$ cat src/rtl/add6_pkg.sv
// Shared constants and types for the six-operand adder sequencer.
package add6_pkg;

   localparam int OP_W    = 4;
   localparam int NUM_OPS = 6;
   localparam int SUM_W   = 6;
   localparam int CNT_W   = 8;

   typedef enum logic {
      FILL    = 1'b0,
      CAPTURE = 1'b1
   } state_e;

   typedef logic [2:0] idx_t;

   localparam idx_t LAST_IDX = idx_t'(NUM_OPS - 1);

endpackage

$ cat src/rtl/add6_operand_seq_if.sv
// Operand stream in, frame-sum stream out; slave is the sequencer side.
interface add6_operand_seq_if;
   import add6_pkg::*;

   logic             in_valid;
   logic             in_ready;
   logic [OP_W-1:0]  in_data;
   logic             frame_clr;
   logic             out_valid;
   logic             out_ready;
   logic [SUM_W-1:0] out_sum;

   modport slave (
      input  in_valid, in_data, frame_clr, out_ready,
      output in_ready, out_valid, out_sum
   );

   modport master (
      output in_valid, in_data, frame_clr, out_ready,
      input  in_ready, out_valid, out_sum
   );

endinterface

$ cat src/rtl/add6_op_regfile.sv
// Six-entry operand bank, one indexed write per cycle, all entries read in parallel.
// Write lands on the next edge; no backpressure, the caller gates wr_en_i.
module add6_op_regfile
   import add6_pkg::*;
(
   input  logic                          clk,
   input  logic                          rst_n,
   input  logic                          wr_en_i,
   input  idx_t                          wr_idx_i,
   input  logic [OP_W-1:0]               wr_dat_i,
   output logic [NUM_OPS-1:0][OP_W-1:0]  ops_o
);

   logic [NUM_OPS-1:0][OP_W-1:0] ops_q;

   always_ff @(posedge clk or negedge rst_n) begin
      if (!rst_n) begin
         ops_q <= '0;
      end else begin
         for (int i = 0; i < NUM_OPS; i++) begin
            if (wr_en_i && (wr_idx_i == idx_t'(i))) begin
               ops_q[i] <= wr_dat_i;
            end
         end
      end
   end

   assign ops_o = ops_q;

endmodule

$ cat src/rtl/add6_operand_seq.sv
// Groups six serial operands into a frame for the external adder and registers its sum.
// Sum valid two cycles after the sixth beat; a held output stalls the block in CAPTURE.
module add6_operand_seq
   import add6_pkg::*;
(
   input  logic             clk,
   input  logic             rst_n,
   add6_operand_seq_if.slave io,
   output logic [OP_W-1:0]  op_a,
   output logic [OP_W-1:0]  op_b,
   output logic [OP_W-1:0]  op_c,
   output logic [OP_W-1:0]  op_d,
   output logic [OP_W-1:0]  op_e,
   output logic [OP_W-1:0]  op_f,
   input  logic [SUM_W-1:0] sum_in,
   output logic             busy,
   output logic [CNT_W-1:0] frame_cnt
);

   state_e                       state_q, state_d;
   idx_t                         idx_q, idx_d;
   logic                         out_valid_q, out_valid_d;
   logic [SUM_W-1:0]             out_sum_q, out_sum_d;
   logic [CNT_W-1:0]             cnt_q, cnt_d;
   logic                         in_rdy;
   logic                         wr_en;
   logic [NUM_OPS-1:0][OP_W-1:0] ops;

   add6_op_regfile u_regfile (
      .clk      (clk),
      .rst_n    (rst_n),
      .wr_en_i  (wr_en),
      .wr_idx_i (idx_q),
      .wr_dat_i (io.in_data),
      .ops_o    (ops)
   );

   always_ff @(posedge clk or negedge rst_n) begin
      if (!rst_n) begin
         state_q     <= FILL;
         idx_q       <= '0;
         out_valid_q <= 1'b0;
         out_sum_q   <= '0;
         cnt_q       <= '0;
      end else begin
         state_q     <= state_d;
         idx_q       <= idx_d;
         out_valid_q <= out_valid_d;
         out_sum_q   <= out_sum_d;
         cnt_q       <= cnt_d;
      end
   end

   always_comb begin
      state_d     = state_q;
      idx_d       = idx_q;
      in_rdy      = 1'b0;
      wr_en       = 1'b0;
      out_valid_d = out_valid_q;
      out_sum_d   = out_sum_q;
      cnt_d       = cnt_q;

      if (out_valid_q && io.out_ready) begin
         out_valid_d = 1'b0;
      end

      case (state_q)
         FILL: begin
            // An abort wins over a beat presented on the same edge.
            in_rdy = !io.frame_clr;
            if (io.frame_clr) begin
               idx_d = '0;
            end else if (io.in_valid) begin
               wr_en = 1'b1;
               if (idx_q == LAST_IDX) begin
                  idx_d   = '0;
                  state_d = CAPTURE;
               end else begin
                  idx_d = idx_q + idx_t'(1);
               end
            end
         end
         CAPTURE: begin
            // Capture overrides the drain above, so accept+capture keeps valid high.
            if (!out_valid_q || io.out_ready) begin
               out_sum_d   = sum_in;
               out_valid_d = 1'b1;
               cnt_d       = cnt_q + CNT_W'(1);
               state_d     = FILL;
            end
         end
      endcase
   end

   assign io.in_ready  = in_rdy;
   assign io.out_valid = out_valid_q;
   assign io.out_sum   = out_sum_q;

   assign op_a = ops[0];
   assign op_b = ops[1];
   assign op_c = ops[2];
   assign op_d = ops[3];
   assign op_e = ops[4];
   assign op_f = ops[5];

   assign busy      = (idx_q != '0) || (state_q == CAPTURE);
   assign frame_cnt = cnt_q;

endmodule

$ cat src/flat_wrapper.sv
// flat-port wrapper written by rule: the top's interface ports become plain ports
module add6_operand_seq_flat import add6_pkg::*;
  (clk, rst_n, op_a, op_b, op_c, op_d, op_e, op_f, sum_in, busy, frame_cnt, io_in_valid, io_in_data, io_frame_clr, io_out_ready, io_in_ready, io_out_valid, io_out_sum);
  add6_operand_seq_if io_i ();
  input  logic clk;
  input  logic rst_n;
  output logic [OP_W-1:0] op_a;
  output logic [OP_W-1:0] op_b;
  output logic [OP_W-1:0] op_c;
  output logic [OP_W-1:0] op_d;
  output logic [OP_W-1:0] op_e;
  output logic [OP_W-1:0] op_f;
  input  logic [SUM_W-1:0] sum_in;
  output logic busy;
  output logic [CNT_W-1:0] frame_cnt;
  input wire logic [$bits(io_i.in_valid)-1:0] io_in_valid;
  input wire logic [$bits(io_i.in_data)-1:0] io_in_data;
  input wire logic [$bits(io_i.frame_clr)-1:0] io_frame_clr;
  input wire logic [$bits(io_i.out_ready)-1:0] io_out_ready;
  output wire logic [$bits(io_i.in_ready)-1:0] io_in_ready;
  output wire logic [$bits(io_i.out_valid)-1:0] io_out_valid;
  output wire logic [$bits(io_i.out_sum)-1:0] io_out_sum;
  assign io_i.in_valid = io_in_valid;
  assign io_i.in_data = io_in_data;
  assign io_i.frame_clr = io_frame_clr;
  assign io_i.out_ready = io_out_ready;
  assign io_in_ready = io_i.in_ready;
  assign io_out_valid = io_i.out_valid;
  assign io_out_sum = io_i.out_sum;
  add6_operand_seq u_core (.clk(clk), .rst_n(rst_n), .io(io_i), .op_a(op_a), .op_b(op_b), .op_c(op_c), .op_d(op_d), .op_e(op_e), .op_f(op_f), .sum_in(sum_in), .busy(busy), .frame_cnt(frame_cnt));
endmodule
$ cat config.mk
export PLATFORM = asap7
export DESIGN_NAME = add6_operand_seq_flat
export DESIGN_NICKNAME = d
export VERILOG_FILES = /design/src/rtl/add6_pkg.sv /design/src/rtl/add6_operand_seq_if.sv /design/src/rtl/add6_op_regfile.sv /design/src/rtl/add6_operand_seq.sv /design/src/flat_wrapper.sv
export SDC_FILE = /design/constraint.sdc
export NUM_CORES = 1
export LEC_CHECK = 0
export ABC_AREA = 0
export ABC_CLOCK_PERIOD_IN_PS = 250
export BUFFER_PORTS_ARGS = -buffer_cell BUFx2_ASAP7_75t_R
export CAP_MARGIN = 10
export CORE_UTILIZATION = 45
export CORNER = BC
export CTS_CLUSTER_DIAMETER = 10
export DETAILED_ROUTE_END_ITERATION = 7
export GPL_TIMING_DRIVEN = 0
export PLACE_DENSITY = 0.71
export SYNTH_ARGS = -nofsm -noshare
export SYNTH_HDL_FRONTEND = slang
export SYNTH_HIERARCHICAL = 1
export SYNTH_MINIMUM_KEEP_SIZE = 0
export SYNTH_SLANG_ARGS = --single-unit
export TNS_END_PERCENT = 100
$ cat constraint.sdc
# times in ps, capacitances in fF
create_clock -name clk -period 250 [get_ports clk]
set_input_delay 0 -clock clk [delete_from_list [all_inputs] [get_ports clk]]
set_output_delay 0 -clock clk [all_outputs]
set_load 1 [all_outputs]
# Yosys cells after proc, flatten, opt, wreduce, memory -nomap -nowiden
# Index checks and enable logic that the tools add are counted.
# op_classes
bitwise,1
eq_ne,5
add_sub_neg,2
reduce_logical,16
mux,15
# op_table
cell,count
1-bit two-way mux,11
3-bit two-way mux,3
8-bit by 1-bit adder with 8-bit output (second input constant),1
1-bit logical AND,7
3-bit by 2-bit == test with 1-bit output (second input constant),2
3-bit == test (second input constant),2
2-bit AND reduction,2
3-bit by 1-bit adder with 3-bit output (second input constant),1
3-bit by 1-bit == test with 1-bit output (second input constant),1
3-bit zero test,1
3-bit nonzero test,1
1-bit zero test,2
1-bit logical OR,2
1-bit case mux with 2 select lines,1
2-bit nonzero test,1
1-bit inverter,1
# word_totals
input_bits,15
output_inout_bits,41
elab_cells,50
ff_bits,43

# Depth between registers and ports, before layout
# Gate-level depths: netlist of the first run.
# logic_depth
ltp_word,5
ltp_mapped,8

# Modules after synthesis
# The synthesis of the first run kept the hierarchy.
# by_module_without_submodules
mod,area_each_um2,n_inst,cells_per_inst,seq_area_each_um2
add6_op_regfile,16.752,1,115,9.098
add6_operand_seq,13.341,1,91,7.203

# Worst setup path after synthesis of the first run
# Ideal clock, no wire load.
# synth_path
path_type,register to register
startpoint,reg u_core.state_q
endpoint,reg u_core.u_regfile.ops_q (netlist bit u_core/u_regfile/ops_o[4])
path_buffers,2
synth_period_minus_slack_ps,191.8
t_required_ps,235.3
path_slack_ps,58.2
t_arrival_ps,177.2
setup_time_ps,14.7
stages_incl_launch_ff,8
cell_sequence,DFFASRHQNx1 > BUFx3 > INVx1 > OR3x1 > INVx1 > BUFx2 > AND4x1 > OA21x2
# synth_via
elab_chain_cells,2
# synth_lines
element,line,rtl
from (decl),add6_operand_seq.sv:20,"state_e state_q, state_d;"
from (signal assigned),add6_operand_seq.sv:46,state_q <= state_d;
1-bit two-way mux,add6_operand_seq.sv:67,case (state_q)
via u_core.wr_en,add6_operand_seq.sv:26,logic wr_en;
1-bit logical AND,add6_op_regfile.sv:21,if (wr_en_i && (wr_idx_i == idx_t'(i))) begin
"to (signal, indexed assignment)",add6_op_regfile.sv:22,ops_q[i] <= wr_dat_i;
to (decl),add6_op_regfile.sv:14,logic [NUM_OPS-1:0][OP_W-1:0] ops_q;
# The timed path passes the listed nets, and every way through them passes these cells.
# A chain may end at the register's enable or synchronous reset.

# Worst setup path in the final report of the first run
# layout_path
startpoint,reg u_core.state_q
endpoint,reg u_core.u_regfile.ops_q (netlist bit u_core/u_regfile/ops_o[9])
# The elaborated chain is that of the path after synthesis.

==> run summary, run 1 <==
status: finished clean
CTS buffer count: 5
core box area: 63.4 um^2
Peak VDD IR: 2.86 mV
count leader, synth: INVx1
FF+latch count, synth: 43
clock sink count: 43
CP endpoint: u_core/u_regfile/ops_o[9]$_DFFE_PN0P_
clk_skew: 3.50 ps
Post-Synthesis Cells: 206
initial DRC count: 31
synth cell count leaders: INVx1 (47), DFFASRHQNx1 (43), AO21x1 (14)
total global routing overflow: 0
final period demand of the worst path: 210 ps
root buffer cell: BUFx2
CP startpoint: u_core/state_q$_DFF_PN0_
Hold WC Path Type: in -> reg
Static Leak: 19.2 nW
cell taking the most area after synthesis: DFFASRHQNx1
post-route DRC violation count: 0
async set or reset register ratio after synthesis: 1.00
Setup TNS: 0 ps
CTS H-tree depth: 2
FF-to-FF Start: u_core/state_q$_DFF_PN0_
Initial Util: 0.474
Rows: 29
largest net degree at the start of global routing: 44
final worst-path cycle share: 0.842
CTS tree: done
placed cell count: 360
# IOs: 56
data required time of the worst path: 278 ps
pwr dens: 14400 nW/um^2
WL per Instance: 1.49 um
WP data arrival: 238 ps
die footprint: 104 um^2
Max Fclk: 4750 MHz
Area growth syn-to-layout: 35.3%
vias in the first global route: 2279
Vias: 2333
Chip Height: 10.2 um
first-pass GRT wire length: 974 um
sequential cell area fraction in the yosys report: 0.542
actual slew at the worst max-slew pin: 138 ps
Synth Warn #: 34
endpoint class of the critical path: flop
max cap viols: 0
RSZ-0062 raised after global routing: no
share of cells above drive strength 1: 0.427
reg2reg setup slack: 40 ps
drt total wl: 595 um
Slew Limit Fails: 0
final hold violation count: 0
max_slew headroom: 0.570
Clock Latency Late Sink: 40 ps
Vias/cell: 5.83
Layout Nets: 356
worst setup path class: reg -> reg
antenna-violating nets left: 0
CTS Buffer Depth: 2
Reg2Reg Depth: 7
quantity of gates resized following cts: 0
Final setup viols: 0
DRT Pass-1 Iters: 2
post-synth top area share: 0.542
average size of a mapped cell: 0.146 um^2
crit path launch type: flop
Reg-to-Reg End: u_core/u_regfile/ops_o[9]$_DFFE_PN0P_
Top FF cell, synth: DFFASRHQNx1
total track usage: 0.0754
Final GP Congestion: 0.511
DIE WIDTH: 10.2 um
Area contributors post-synth: DFFASRHQNx1 (54%), INVx1 (6.8%), AND4x1 (4.1%), AO21x1 (4.1%), XNOR2x2 (3.7%)
library cells used by synthesis: 25
n_diodes: 0
CP Max Fanout: 10
clock-pin slew on the worst setup and hold paths: 27 ps
Port Buf Inserts: 55
Detailed Place HPWL: 434 um
Final Non-Filler Cells: 400
cell area after synthesis: 30.1 um^2
## per-stage QoR
stage          total power [mW]  worst slack (ps)  instance area (um^2)  utilization  hold WS [ps]
2_1_floorplan             0.367              58.2                  31.9            -         -16.9
3_3_place_gp              0.431              48.1                  37.6        0.593          26.3
3_5_place_dp              0.433              47.2                  37.6        0.593          26.6
4_1_cts                   0.590              40.7                  40.6        0.641         0.275
5_1_grt                   0.606              33.2                  40.7        0.642        0.0981
6_report                  0.585              39.6                  40.7        0.642          1.81
## worst min-delay path by stage
stage,startpoint,endpoint,cells past startpoint
2_1_floorplan,rst_n,u_core/frame_cnt[0]$_DFFE_PN0P_,0
3_3_place_gp,sum_in[1],u_core/io.out_sum[1]$_DFFE_PN0P_,3
3_5_place_dp,sum_in[5],u_core/io.out_sum[5]$_DFFE_PN0P_,3
4_1_cts,io_in_data[2],u_core/u_regfile/ops_o[22]$_DFFE_PN0P_,4
5_1_grt,io_in_data[2],u_core/u_regfile/ops_o[22]$_DFFE_PN0P_,4
6_report,io_in_data[2],u_core/u_regfile/ops_o[22]$_DFFE_PN0P_,4
## critical path: stages, from the launching register on
cell         delay (ps)
DFFASRHQNx1          43
BUFx3                20
INVx1                14
OR3x1                28
INVx1                15
BUFx2                25
AND4x1               32
OA21x2               19
## flip-flops by register name, summed over array words and instances, names as in the netlist
signal,flops
u_core/idx_q,3
u_core/frame_cnt,8
u_core/state_q,1
u_core/io.out_sum,6
u_core/u_regfile/ops_o,24
u_core/io.out_valid,1
## report_power, final
part	switching, mW	leakage (nW)	internal (mW)
Clock	0.0805	0.565	0.0681
Combinational	0.0834	13.9	0.0919
Sequential	0.0147	4.78	0.246
Total	0.179	19.2	0.406
## cell type report
class / instances / area (um^2)
inverter: 51 / 2.29
clock buffer: 8 / 0.787
tap: 58 / 1.69
tie: 43 / 1.88
fill: 394 / 22.7
multi-input combinational: 103 / 10.8
timing repair buffer: 87 / 6.34
sequential: 43 / 16.3
buffer: 7 / 0.656
## kinds of logic after synthesis
family | share of synthesized area
xor gates and xnor gates | 0.0431
and+or+nand+nor | 0.196
buffers and inverters | 0.0979
AOI/OAI and AO/OA | 0.119
DFF | 0.542
other | 0.00291
## what timing repair did
item / in CTS / in global routing
endpoints found under the hold margin: 70 / 1
setup buffers: 0 / 0
hold buffers: 31 / 1
## metal layers
metal  share of wire  wire, um  GRT usage  vias to the layer above
M7                 0         0          0                        -
M6                 0         0          0                        0
M5             0.059        35     0.0390                        0
M4             0.077        46     0.0238                       47
M3              0.51       306      0.157                      129
M2              0.35       207      0.150                     1253
M1                 -         -          -                      904
## layout by cell type (no fill, tap or decap), types with 3 or more instances in the layout
cell type / synthesis / final
BUFx2: 1 / 94
INVx1: 47 / 47
DFFASRHQNx1: 43 / 43
TIEHIx1: 2 / 43
AO21x1: 14 / 14
AND4x1: 12 / 12
AO21x2: 10 / 10
OA21x2: 9 / 9
OR5x1: 9 / 9
AND2x2: 8 / 8
XNOR2x2: 7 / 7
OR3x1: 6 / 6
BUFx3: 5 / 5
OR2x2: 4 / 4
OR4x1: 4 / 4
AND3x1: 4 / 4
INVx2: 4 / 4
AND5x1: 4 / 4
NOR2x1: 3 / 3
NAND2x1: 3 / 3
(Power assumes the default switching activity.)
==> run 2: changes to the inputs <==
--- a/config.mk
+++ b/config.mk
@@ -5,8 +5,8 @@
 export SDC_FILE = /design/constraint.sdc
 export NUM_CORES = 1
 export LEC_CHECK = 0
-export ABC_AREA = 0
-export ABC_CLOCK_PERIOD_IN_PS = 250
+export ABC_AREA = 1
+export ABC_CLOCK_PERIOD_IN_PS = 190
 export BUFFER_PORTS_ARGS = -buffer_cell BUFx2_ASAP7_75t_R
 export CAP_MARGIN = 10
 export CORE_UTILIZATION = 45
@@ -14,7 +14,7 @@
 export CTS_CLUSTER_DIAMETER = 10
 export DETAILED_ROUTE_END_ITERATION = 7
 export GPL_TIMING_DRIVEN = 0
-export PLACE_DENSITY = 0.71
+export PLACE_DENSITY = 0.72
 export SYNTH_ARGS = -nofsm -noshare
 export SYNTH_HDL_FRONTEND = slang
 export SYNTH_HIERARCHICAL = 1
==> constraint.sdc (replaced) <==
# times in ps, capacitances in fF
create_clock -name clk -period 190 [get_ports clk]
set_input_delay 0 -clock clk [delete_from_list [all_inputs] [get_ports clk]]
set_output_delay 0 -clock clk [all_outputs]
set_load 1 [all_outputs]
==> run 2 against run 1 <==
  * Clock skew rose by 0.43 ps
  * Critical endpoint unchanged
  * Sequential power rose by 140%
  * Clock-buffer cell count fell by 2
  * Final cell count rose by 14%
  * Critical path depth fell by 1
  * Synthesized area rose by 25%
==> run summary, run 2 <==
Clock Latency Late Sink: 41 ps
final hold violation count: 0
Initial Util: 0.464
sequential cell area fraction in the yosys report: 0.435
simple-gate area share of the yosys netlist: 0.297
drt total wl: 647 um
CTS Buffer Depth: 2
max reg flops: 24
# IOs: 56
DIE WIDTH: 11.1 um
most common cell after layout, fill and taps aside: BUFx2
Layout Nets: 405
initial DRC count: 40
RSZ-0062 raised after global routing: no
Rows: 33
xor-xnor portion of the synthesized cell area: 0.0218
Vias: 2507
Post-Synthesis Cells: 246
count leader, synth: DFFASRHQNx1
max_slew headroom: 0.549
status: finished clean
crit path launch type: flop
post-route DRC violation count: 0
WP data arrival: 212 ps
Vias/cell: 5.49
share of cells above drive strength 1: 0.422
actual slew at the worst max-slew pin: 144 ps
# fillers: 418
die footprint: 124 um^2
WL per Instance: 1.42 um
M3 Use GR: 0.145
Final GP Congestion: 0.537
Top FF cell, synth: DFFASRHQNx1
Tot Pwr: 1.79 mW
cell taking the most area after synthesis: DFFASRHQNx1
Final setup viols: 0
Synth Warn #: 34
Static Leak: 23.4 nW
busiest grt layer: M3
clock-pin slew on the worst setup and hold paths: 29 ps
Max Fclk: 5420 MHz
final period demand of the worst path: 184 ps
GR Layer Usage M2: 0.141
Hold WC Path Type: in -> reg
Slew Limit Fails: 0
post-synthesis compound-gate area fraction: 0.133
worst setup path class: reg -> reg
clk_skew: 3.93 ps
async set or reset register ratio after synthesis: 1.00
antenna-violating nets left: 0
Area contributors post-synth: DFFASRHQNx1 (43%), NAND2x2 (7.4%), NAND3x1 (6.8%), OAI21x1 (5.6%), NOR2x1 (5.1%)
first-pass GRT wire length: 1110 um
Peak VDD IR: 9.28 mV
vias in the first global route: 2508
Multi-input gate area: 17.0 um^2
cell area after synthesis: 37.5 um^2
Port Buf Inserts: 51
Chip Height: 11.1 um
synth cell count leaders: DFFASRHQNx1 (43), INVx1 (37), NOR2x1 (22)
FF+latch count, synth: 43
endpoint class of the critical path: flop
CP Max Fanout: 10
CTS tree: done
Post-CTS Setup Inserts: 0
post-synthesis adder-cell area fraction: 0
final worst-path cycle share: 0.970
register area: 16.3 um^2
core box area: 80.8 um^2
Area growth syn-to-layout: 30.2%
most frequent cells in the layout: BUFx2 (106), DFFASRHQNx1 (43), TIEHIx1 (43), INVx1 (37), NOR2x1 (22)
total global routing overflow: 0
n_diodes: 0
total track usage: 0.0694
final core utilization: 0.604
CTS buffer count: 5
library cells used by synthesis: 26
M4 Use GR: 0.0317
largest family of logic cells by synthesized area: simple AND/OR/NAND/NOR gates
Setup TNS: 0 ps
post-synth top area share: 0.435
pwr dens: 36600 nW/um^2
largest net degree at the start of global routing: 43
data required time of the worst path: 218 ps
CTS H-tree depth: 2
root buffer cell: BUFx2
max cap viols: 0
clock sink count: 43
Hold WS: 2.44 ps
average size of a mapped cell: 0.152 um^2
DRT Pass-1 Iters: 3
Detailed Place HPWL: 453 um
## run 2: where the power goes
group / total, mW / internal (mW) / switching, mW
combinational: 1.00 / 0.442 / 0.561
sequential: 0.623 / 0.532 / 0.0911
clock: 0.162 / 0.0485 / 0.113
## run 2: worst max-delay path, cell delays in order, from the launching register on
cell         delay [ps]
DFFASRHQNx1          60
AND3x2               37
INVx3                 8
NOR2x2               20
BUFx12f              22
NAND3x1              12
NAND2x2               9
## run 2: cells by family (layout without fill, tap and decap cells)
group	Yosys count	count (layout)
compound gates	45	45
flops	43	43
xor+xnor	5	5
other cells	2	43
simple gates	87	87
buf+inv	64	168
## run 2: metrics by stage
step	instances	setup WS (ps)	cell area, um^2
2_1_floorplan	287	14.9	39.3
3_3_place_gp	404	5.14	44.9
3_5_place_dp	404	4.99	44.9
4_1_cts	457	6.71	48.8
5_1_grt	457	0.960	48.8
6_report	457	5.65	48.8
## run 2: path summary, 6_finish.rpt
check | from | to | slack [ps] | cells after the start
min in group asynchronous | rst_n | u_core/frame_cnt[5]$_DFFE_PN0P_ | 7 | 6
max in group asynchronous | rst_n | u_core/frame_cnt[6]$_DFFE_PN0P_ | 120 | 6
setup / recovery | u_core/state_q$_DFF_PN0_ | u_core/u_regfile/ops_o[9]$_DFFE_PN0P_ | 6 | 6
hold / removal | io_frame_clr | u_core/idx_q[2]$_DFFE_PN0P_ | 2 | 6
hold reg to reg | u_core/frame_cnt[5]$_DFFE_PN0P_ | u_core/frame_cnt[5]$_DFFE_PN0P_ | 44 | 1
setup reg to reg | u_core/state_q$_DFF_PN0_ | u_core/u_regfile/ops_o[9]$_DFFE_PN0P_ | 6 | 6
## run 2: what timing repair did
| item | in CTS | in global routing |
|---|---|---|
| endpoints found under the setup margin | 2 | 0 |
| hold buffers | 45 | 0 |
| resized for setup | 1 | 0 |
| endpoints found under the hold margin | 83 | 0 |
## run 2: metal layers
| layer | part of all wire | wire [um] |
|---|---|---|
| M7 | 0 | 0 |
| M6 | 0 | 0 |
| M5 | 0.036 | 23 |
| M4 | 0.11 | 69 |
| M3 | 0.49 | 319 |
| M2 | 0.36 | 234 |
## run 2: cell type report
class,count,share of cell area
clock inverter,2,0.00299
sequential,43,0.334
tie,43,0.0385
inverter,54,0.0565
clock buffer,6,0.00896
multi-input combinational,137,0.347
tap,66,0.0394
buffer,10,0.0287
timing repair buffer,96,0.143
==> run 3: changes to the inputs <==
--- a/config.mk
+++ b/config.mk
@@ -7,17 +7,15 @@
 export LEC_CHECK = 0
 export ABC_AREA = 1
 export ABC_CLOCK_PERIOD_IN_PS = 190
-export BUFFER_PORTS_ARGS = -buffer_cell BUFx2_ASAP7_75t_R
 export CAP_MARGIN = 10
-export CORE_UTILIZATION = 45
+export CORE_UTILIZATION = 56
 export CORNER = BC
 export CTS_CLUSTER_DIAMETER = 10
 export DETAILED_ROUTE_END_ITERATION = 7
+export DONT_BUFFER_PORTS = 1
 export GPL_TIMING_DRIVEN = 0
-export PLACE_DENSITY = 0.72
+export PLACE_DENSITY = 0.78
 export SYNTH_ARGS = -nofsm -noshare
 export SYNTH_HDL_FRONTEND = slang
-export SYNTH_HIERARCHICAL = 1
-export SYNTH_MINIMUM_KEEP_SIZE = 0
 export SYNTH_SLANG_ARGS = --single-unit
 export TNS_END_PERCENT = 100
==> run 3 against run 2 <==
  * Register-to-register slack about the same
  * Maximum frequency about the same
  * Global-route usage up 2.2 points
  * Via count down 6.9%
  * Worst setup slack better by 0.16 ps
  * Clock-buffer cell count unchanged
  * Combinational power down 80%
  * Wire length down 1.2%
  * Final area down 16%
==> run summary, run 3 <==
Placement Cell Area: 36.4 um^2
WL per Instance: 1.62 um
reg2reg setup slack: 6 ps
vias in the first global route: 2152
Min-Delay Path Depth: 5
synth cell count leaders: INVx1 (48), DFFASRHQNx1 (43), OAI21x1 (27)
actual slew at the worst max-slew pin: 129 ps
status: finished clean
final core utilization: 0.716
Hold WC Path Type: in -> reg
CP peak stage delay: 64 ps
DRT Pass-1 Iters: 3
core box area: 57.6 um^2
DIE WIDTH: 9.67 um
sequential cell area fraction in the yosys report: 0.495
post-route DRC violation count: 0
placed cell count: 328
Detailed Place HPWL: 424 um
placement-stage worst setup slack: 21.6 ps
pwr dens: 16400 nW/um^2
Peak VDD IR: 3.99 mV
HP Start: io_in_data[1]
root buffer cell: BUFx2
CP bufs+invs: 3
antenna-violating nets left: 0
share of cells above drive strength 1: 0.328
clock-pin slew on the worst setup and hold paths: 27 ps
WP data arrival: 211 ps
final instance area: 41.2 um^2
Final GP Congestion: 0.553
final period demand of the worst path: 184 ps
Final Non-Filler Cells: 394
Top FF cell, synth: DFFASRHQNx1
total global routing overflow: 0
# fillers: 292
final worst slack: 5.80 ps
Synth Warn #: 1
total track usage: 0.0912
critical-path cell list: INVx2 -> OR3x1 -> INVx2 -> NAND2x2 -> OAI21x1 -> BUFx2
n_diodes: 0
max_slew headroom: 0.597
Static Leak: 20.3 nW
average size of a mapped cell: 0.143 um^2
max reg flops: 24
final worst-path cycle share: 0.969
family with the most delay on the worst path: flip-flops
Port Buf Inserts: 0
Initial Util: 0.572
crit path launch type: flop
quantity of gates resized following cts: 0
Tot Pwr: 0.677 mW
CTS H-tree depth: 2
Layout Nets: 353
CTS tree: done
Clock Latency Late Sink: 39 ps
most used cell, CP: INVx2
first-pass GRT wire length: 1050 um
post-synth top area share: 0.495
worst setup path class: reg -> reg
clock sink count: 43
Max Fclk: 5430 MHz
Area contributors post-synth: DFFASRHQNx1 (49%), OAI21x1 (9.6%), INVx1 (6.4%), NOR2x1 (5.6%), AND3x1 (4.0%)
cell area after synthesis: 32.9 um^2
data required time of the worst path: 217 ps
Rows: 28
final hold violation count: 0
most frequent cells in the layout: BUFx2 (66), INVx1 (48), DFFASRHQNx1 (43), TIEHIx1 (43), OAI21x1 (27)
Worst Hold Path EP: u_core.u_regfile.ops_o[1]$_DFFE_PN0P_
Post-Synthesis Cells: 230
endpoint class of the critical path: flop
CP max-delay cell: DFFASRHQNx1
async set or reset register ratio after synthesis: 1.00
Vias/cell: 5.92
die footprint: 93.5 um^2
# IOs: 56
Setup TNS: 0 ps
Area growth syn-to-layout: 25.1%
RSZ-0062 raised after global routing: no
routed length on M4: 73 um
CP Max Fanout: 6
Vias: 2333
cell taking the most area after synthesis: DFFASRHQNx1
Reg2Reg Depth: 6
WL M2: 213 um
largest net degree at the start of global routing: 41
CTS Buffer Depth: 2
CTS buffer count: 5
Reg-to-Reg End: u_core.u_regfile.ops_o[15]$_DFFE_PN0P_
Chip Height: 9.67 um
library cells used by synthesis: 26
max cap viols: 0
Hold WS: 6.35 ps
Slew Limit Fails: 0
FF+latch count, synth: 43
initial DRC count: 20
most common cell after layout, fill and taps aside: BUFx2
Final setup viols: 0
drt total wl: 639 um
WL M3: 326 um
clk_skew: 3.35 ps
FF-to-FF Start: u_core.idx_q[2]$_DFFE_PN0P_
count leader, synth: INVx1
[run 3: what timing repair did]
action,in CTS,in global routing
hold endpoints to repair,86,0
setup buffers,0,0
hold buffers,59,0
[run 3: logic make-up (layout without fill, tap and decap cells)]
family	count (synthesis)	count (layout)	synth area share
AO/OA/AOI/OAI	54	54	0.179
XOR/XNOR	4	4	0.0195
buffers and inverters	61	127	0.100
flip-flops	43	43	0.495
other	1	43	0.00133
AND/OR/NAND/NOR	67	67	0.205
[run 3: layout make-up]
class                   count  area [um^2]  area share
multi-input cells         125         13.3       0.323
plain buffers               8        0.889      0.0216
inverters                  53         2.41      0.0584
flip-flops and latches     43         16.3       0.395
clock buffers               6        0.437      0.0106
well taps                  56         1.63      0.0396
repair buffers             59         4.30       0.104
clock inverters             1       0.0729     0.00177
tie cells                  43         1.88      0.0456
[run 3: how the worst max path moves through the flow]
| stage | start | endpoint | slack (ps) | cells past startpoint |
|---|---|---|---|---|
| finish | u_core.idx_q[2]$_DFFE_PN0P_ | u_core.u_regfile.ops_o[15]$_DFFE_PN0P_ | 6 | 6 |
| global route | u_core.idx_q[2]$_DFFE_PN0P_ | u_core.u_regfile.ops_o[15]$_DFFE_PN0P_ | 2 | 6 |
| CTS | u_core.idx_q[2]$_DFFE_PN0P_ | u_core.u_regfile.ops_o[15]$_DFFE_PN0P_ | 6 | 6 |
| detailed placement | u_core.idx_q[2]$_DFFE_PN0P_ | u_core.u_regfile.ops_o[12]$_DFFE_PN0P_ | 22 | 5 |
| global placement | u_core.idx_q[2]$_DFFE_PN0P_ | u_core.u_regfile.ops_o[13]$_DFFE_PN0P_ | 21 | 5 |
| floorplan | u_core.idx_q[2]$_DFFE_PN0P_ | u_core.u_regfile.ops_o[12]$_DFFE_PN0P_ | 31 | 5 |
[run 3: worst min-delay path: cells and delay by family]
family                 cells  cell delay (ps)
buffers and inverters      3               33
AND/OR/NAND/NOR            2               27
[run 3: routing by layer]
metal / GRT usage / share of wire
M5: 0.0213 / 0.041
M2: 0.187 / 0.33
M4: 0.0404 / 0.11
M6: 0 / 0
M7: 0 / 0
M3: 0.195 / 0.51
[run 3: where the power goes]
part / leakage, nW / internal [mW] / switching (mW)
Clock: 0.310 / 0.0455 / 0.107
Sequential: 4.97 / 0.313 / 0.0158
Combinational: 15.0 / 0.0820 / 0.114
Total: 20.3 / 0.441 / 0.237
